## config.mk

```make
export PLATFORM = ihp-sg13g2
export DESIGN_NAME = serial_subtractor
export DESIGN_NICKNAME = d
export VERILOG_FILES = /design/src/rtl/serial_subtractor_pkg.sv /design/src/rtl/full_subtractor.sv /design/src/rtl/serial_subtractor.sv
export SDC_FILE = /design/constraint.sdc
export NUM_CORES = 1
export LEC_CHECK = 0
export BUFFER_PORTS_ARGS = -buffer_cell sg13g2_buf_2
export CORE_AREA = 20 20 83 86
export DETAILED_ROUTE_END_ITERATION = 7
export DIE_AREA = 0 0 103 106
export GPL_ROUTABILITY_DRIVEN = 0
export PLACE_DENSITY = 0.68
export SYNTH_ARGS = -nofsm -noshare
export SYNTH_HDL_FRONTEND = slang
export SYNTH_HIERARCHICAL = 1
export SYNTH_SLANG_ARGS = --single-unit
```

## constraint.sdc

```tcl
create_clock -name clk -period 1 [get_ports clk]
set_input_delay 0.2 -clock clk [delete_from_list [all_inputs] [get_ports clk]]
set_output_delay 0.2 -clock clk [all_outputs]
set_load 0.03 [all_outputs]
```

## src/rtl/serial_subtractor_pkg.sv

```systemverilog
// Shared definitions for the bit-serial subtractor: FSM encodings and default width.
package serial_subtractor_pkg;

  typedef enum logic [1:0] {
    ST_IDLE  = 2'd0,
    ST_SHIFT = 2'd1,
    ST_DONE  = 2'd2
  } state_t;

  localparam int WIDTH_DEFAULT = 4;

endpackage : serial_subtractor_pkg

```

## src/rtl/full_subtractor.sv

```systemverilog
// One-bit full subtractor: d = x - y - bin, with borrow out.
module full_subtractor (
  input  logic x,
  input  logic y,
  input  logic bin,
  output logic d,
  output logic bout
);

  assign d    = x ^ y ^ bin;
  assign bout = (~x & y) | (~(x ^ y) & bin);

endmodule : full_subtractor

```

## src/rtl/serial_subtractor.sv

```systemverilog
// Bit-serial WIDTH-bit subtractor, LSB first, one bit per clock, start/done handshake.
module serial_subtractor
  import serial_subtractor_pkg::*;
#(
  parameter int WIDTH = WIDTH_DEFAULT
) (
  input  logic             clk,
  input  logic             rst_n,
  input  logic             start,
  input  logic [WIDTH-1:0] a,
  input  logic [WIDTH-1:0] b,
  input  logic             borrow_in,
  output logic             busy,
  output logic             done,
  output logic [WIDTH-1:0] diff,
  output logic             borrow_out
);

  localparam int CW = $clog2(WIDTH);

  state_t           state_reg, state_next;
  logic [WIDTH-1:0] a_sr_reg, b_sr_reg, r_sr_reg;
  logic [WIDTH-1:0] diff_reg;
  logic             borrow_out_reg;
  logic             brw_reg;
  logic [CW-1:0]    cnt_reg;

  logic             bit_d, bit_bout;
  logic             accept, last_bit;
  logic [WIDTH-1:0] r_sr_next;

  full_subtractor u_fs (
    .x    (a_sr_reg[0]),
    .y    (b_sr_reg[0]),
    .bin  (brw_reg),
    .d    (bit_d),
    .bout (bit_bout)
  );

  assign accept    = start && ((state_reg == ST_IDLE) || (state_reg == ST_DONE));
  assign last_bit  = (state_reg == ST_SHIFT) && (cnt_reg == CW'(WIDTH - 1));
  assign r_sr_next = {bit_d, r_sr_reg[WIDTH-1:1]};

  always_ff @(posedge clk or negedge rst_n) begin
    if (!rst_n) begin
      state_reg <= ST_IDLE;
    end else begin
      state_reg <= state_next;
    end
  end

  always_comb begin
    state_next = state_reg;
    case (state_reg)
      ST_IDLE:  if (start) state_next = ST_SHIFT;
      ST_SHIFT: if (last_bit) state_next = ST_DONE;
      ST_DONE:  state_next = start ? ST_SHIFT : ST_IDLE;
      default:  state_next = ST_IDLE;
    endcase
  end

  always_comb begin
    busy = (state_reg == ST_SHIFT);
    done = (state_reg == ST_DONE);
  end

  // Datapath: operand capture, serial shift, and result hold registers.
  always_ff @(posedge clk or negedge rst_n) begin
    if (!rst_n) begin
      a_sr_reg       <= '0;
      b_sr_reg       <= '0;
      r_sr_reg       <= '0;
      brw_reg        <= 1'b0;
      cnt_reg        <= '0;
      diff_reg       <= '0;
      borrow_out_reg <= 1'b0;
    end else if (accept) begin
      a_sr_reg <= a;
      b_sr_reg <= b;
      brw_reg  <= borrow_in;
      cnt_reg  <= '0;
    end else if (state_reg == ST_SHIFT) begin
      a_sr_reg <= {1'b0, a_sr_reg[WIDTH-1:1]};
      b_sr_reg <= {1'b0, b_sr_reg[WIDTH-1:1]};
      r_sr_reg <= r_sr_next;
      brw_reg  <= bit_bout;
      if (last_bit) begin
        // Counter parks at zero rather than wrapping past WIDTH-1.
        cnt_reg        <= '0;
        diff_reg       <= r_sr_next;
        borrow_out_reg <= bit_bout;
      end else begin
        cnt_reg <= cnt_reg + 1'b1;
      end
    end
  end

  assign diff       = diff_reg;
  assign borrow_out = borrow_out_reg;

endmodule : serial_subtractor

```

---- Word level (Yosys, flattened, before mapping) ----
Cells that the tools add are included.
operators by class
  add/sub/neg operators ................... 1
  equal/unequal tests ..................... 5
  multiplexer cells ....................... 13
  bitwise gates (word level) .............. 8
  reduce and logical (&&, ||, !) cells .... 8
operators by type and width
  operator                                                                  number
  4-bit 2-to-1 mux                                                          4
  2-bit 2-to-1 mux                                                          5
  2-bit one-hot mux with 3 select lines                                     1
  2-bit equality test (second input constant)                               2
  2-bit AND reduction                                                       2
  1-bit 2-to-1 mux                                                          3
  1-bit NOT                                                                 3
  3-bit AND reduction                                                       1
  2-bit by 1-bit adder with 2-bit output (second input constant)            1
  1-bit AND                                                                 2
  2-bit by 1-bit equality test with 1-bit output (second input constant)    1
  1-bit logical AND                                                         2
  2-bit logical NOT                                                         1
  2-bit by 1-bit inequality test with 1-bit output (second input constant)  1
  2-bit inequality test (second input constant)                             1
  2-bit nonzero test                                                        1
  1-bit XOR                                                                 2
  1-bit logical OR                                                          1
  1-bit OR                                                                  1
word-level totals
  register bits after elaboration ......... 22
  input port bits ......................... 12
  output and inout port bits .............. 7
  logic and storage cells ................. 43

---- Logic depth before layout (Yosys ltp) ----
  depth after elaboration ................. 6
  mapped depth ............................ 5
  mapped depth without buffers ............ 4

---- Modules after synthesis ----
Netlist, hierarchy kept.
modules (own cells, without submodules)
  module             times used  cells each  area each (µm²)  sequential area each (µm²)
  serial_subtractor  1           87          1730.8           1028.8
  full_subtractor    1           5           52.6             0.0

---- Least setup slack after synthesis ----
No wires, ideal clock.
  path kind ............................... register to output
  from .................................... reg state_reg[1]
  to ...................................... out done
  arrival time ............................ 0.645 ns
  data required time ...................... 0.800 ns
  slack ................................... 0.155 ns
  cell stages (with the launch flop) ...... 3
  buffers on the path ..................... 1
  path through ............................ dfrbpq_1 > buf_1 > nor2b_1
on the way
  word-level cells in the longest chain between the ends .. 1
RTL lines
  what                      RTL line                 text
  start: declaration        serial_subtractor.sv:21  state_t state_reg, state_next;
  start signal: assignment  serial_subtractor.sv:48  state_reg <= state_next;
  2-bit equality test       serial_subtractor.sv:64  done = (state_reg == ST_DONE);
  end: declaration          serial_subtractor.sv:14  output logic done,
No other way between the ends.

---- Worst setup path after layout ----
  from .................................... reg state_reg[0]
  to ...................................... out busy
on the way
  word-level cells in the longest chain between the ends .. 1
RTL lines
  what                                            RTL line                 text
  2-bit by 1-bit equality test with 1-bit output  serial_subtractor.sv:63  busy = (state_reg == ST_SHIFT);
  end: declaration                                serial_subtractor.sv:13  output logic busy,
No other way between the ends.

==> reports/metrics.cfg <==
[timing]
final-max-slew-violation-count = 0
setup_viol = 0
clock_skew_ns = 0.00514
rsz0062_at_grt = false
setup_tns_ns = 0
hold_ws_ns = 0.196
fmax_mhz = 1080
min_period_ns = 0.928
tightestPinTransition_ns = 0.217
fin_crit_sh_pct = 92.8
hold_viol = 0
drv_fanout = 0
slew_headroom_pct = 91.4

[route]
drt_iter0_drc = 20
metal3_wirelength_um = 1330
drc = 0
drt_pass1_iterations = 2
ant_nets = 0
vias = 712
viasPerCell = 5.65
routedWlPerCell_um = 22.7
wl_metal4_um = 7
metal2_length_um = 1520
wl_um = 2860

[pwr]
p_per_area_nw_per_um2 = 1590
p_total_mw = 3.30
power.switching_uw = 909
clkPwrFrac_pct = 8.8
p_int_mw = 2.39
seq_power_share_pct = 57.1
swShare_pct = 27.5
leakage_nw = 116
combPwrFrac_pct = 34.1
vdd_ir_drop_max_uv = 9960

[grt]
antenna_found_initial = 0
grt_pass1_wl_um = 4550
grt_pass1_vias = 729
grt.overflow.total = 0
grt.total_usage_pct = 4.01
grt_max_degree = 9

[die]
chipWidth_um = 103
rows = 16
initial_core_util_pct = 47.3
fp.coreArea_sq_um = 3770
taps = 0
die_h_um = 106
ios = 19
die-area_sq_um = 10900

[layout]
fillers = 219
drive_gt1_share_pct = 25.4
final_common_cell = buf_2
antenna_cells = 0
syn2layout_area_growth_pct = 16.8
multi_input_area_sq_um = 675
nNetsFinal = 137
ff_latch_area_sq_um = 1030
final_cell_mix = buf_2 (26), dfrbpq_1 (19), mux2_1 (12)

[outcome]
status = finished clean

[clock_network]
tritoncts = done
cts_buffers = 5
ctsHoldBuffers = 0
htree_levels = 2
cts_root_buf = buf_2
cts.clk_slew.worst_paths_ns = 0.07
clock_latency_ns = 0.20
cts_buffer_depth = 2
clock_sinks = 21

[setup_path]
reg2reg_slack_ns = 0.11
timing.rr.start = state_reg[0]
start_kind = register
crit_path_end_kind = primary output
crit_arrival_ns = 0.73
r2r-end = diff[1]
ff2ff_path_depth = 4
cp_max_fo = 7
worstPathRequired_ns = 0.80
worst-setup-path-type = reg -> out

[logic_synthesis]
synthCells = 92
yosys-top-cells-area = dfrbpq_1 (58%), mux2_1 (12%), o21ai_1 (5.6%), a21oi_1 (4.1%), nor2_1 (3.3%)
ys_seq_area_share_pct = 57.7
synthesis.nets = 104
yosysTopAreaCellShare_pct = 57.7
synth_top_area_cell = dfrbpq_1
ys_warn_count = 4
ys_ff_latch = 21
yosysUniqueCellTypes = 18
synth_area_per_cell_sq_um = 19.4
syn_area_sq_um = 1780

[hold_path]
worstHoldPathCells = 3
hold_class = in -> reg
holdPathEnd = a_sr_reg[1]
min-delay-start = a[1]

[place]
dp_hpwl_um = 2150
io_buffers = 18

[run]
drv_cap = 0

==> critical path, stage by stage, from the launching register on <==
cell and delay (ns):
dfrbpq_2 0.22, nor2b_2 0.12, buf_2 0.09, buf_4 0.11
==> power groups by stage <==
stage          clock network (mW)  logic, mW  registers [mW]
5_1_grt                     0.335       1.23            1.93
6_report                    0.289       1.13            1.89
4_1_cts                     0.300       1.09            1.89
3_3_place_gp                    0       1.03            1.90
2_1_floorplan                   0      0.744            1.94
3_5_place_dp                    0       1.04            1.91
==> cell usage after synthesis <==
cell,count
nor2_2,1
buf_2,2
buf_1,2
nand2_1,2
nand3_1,2
inv_1,5
dfrbpq_1,21
mux2_1,12
nor2b_1,5
nand3b_1,1
a21o_1,1
a22oi_1,4
nor2_1,8
a21oi_1,8
o21ai_1,11
buf_8,1
nand2b_1,4
xnor2_1,2
==> worst max-delay path by stage <==
stage | start | end | slack (ns) | depth (start not counted)
after floorplan | state_reg[1] | done | 0.15 | 2
after global placement | state_reg[0] | busy | 0.18 | 3
after detailed placement | state_reg[0] | busy | 0.12 | 3
after CTS | state_reg[1] | done | 0.01 | 3
after global routing | state_reg[1] | done | 0.005 | 3
final | state_reg[0] | busy | 0.07 | 3
==> area by class of cell <==
class / instances / area share [%]
clock buffer: 5 / 2.18
timing repair buffer: 31 / 13.8
sequential: 21 / 49.6
clock inverter: 3 / 0.784
inverter: 5 / 1.31
multi-input combinational: 61 / 32.4
==> per-layer routing <==
layer / track usage, % / share of wire [%]
Metal2: 9.93 / 53
Metal4: 0 / 0.24
Metal3: 6.58 / 46
Metal5: 0 / 0
==> stage by stage <==
stage                     instance area [sq um]  utilization (%)  setup WS [ns]  instances
final                                      2080             55.2         0.0718        126
after global routing                       2080             55.2        0.00498        126
after CTS                                  2040             54.2         0.0105        123
after detailed placement                   1960             51.9          0.122        114
after global placement                     1960             51.9          0.178        114
after floorplan                            1780                -          0.155         92
==> what timing repair did <==
action                                  in CTS  in global routing
endpoints found under the setup margin       2                  2
gates resized for setup                      5                  4
setup buffers                                1                  3
==> kinds of logic (layout without fill, tap and decap cells) <==
logic type	after synthesis	count (layout)	synth area share (%)
AOI/OAI and AO/OA	24	24	12.8
xor gates and xnor gates	2	2	1.63
buffers and inverters	10	44	4.68
DFF	21	21	57.7
muxes	12	12	12.2
and+or+nand+nor	23	23	11.0
No activity file was read; power rests on OpenSTA's default activity.
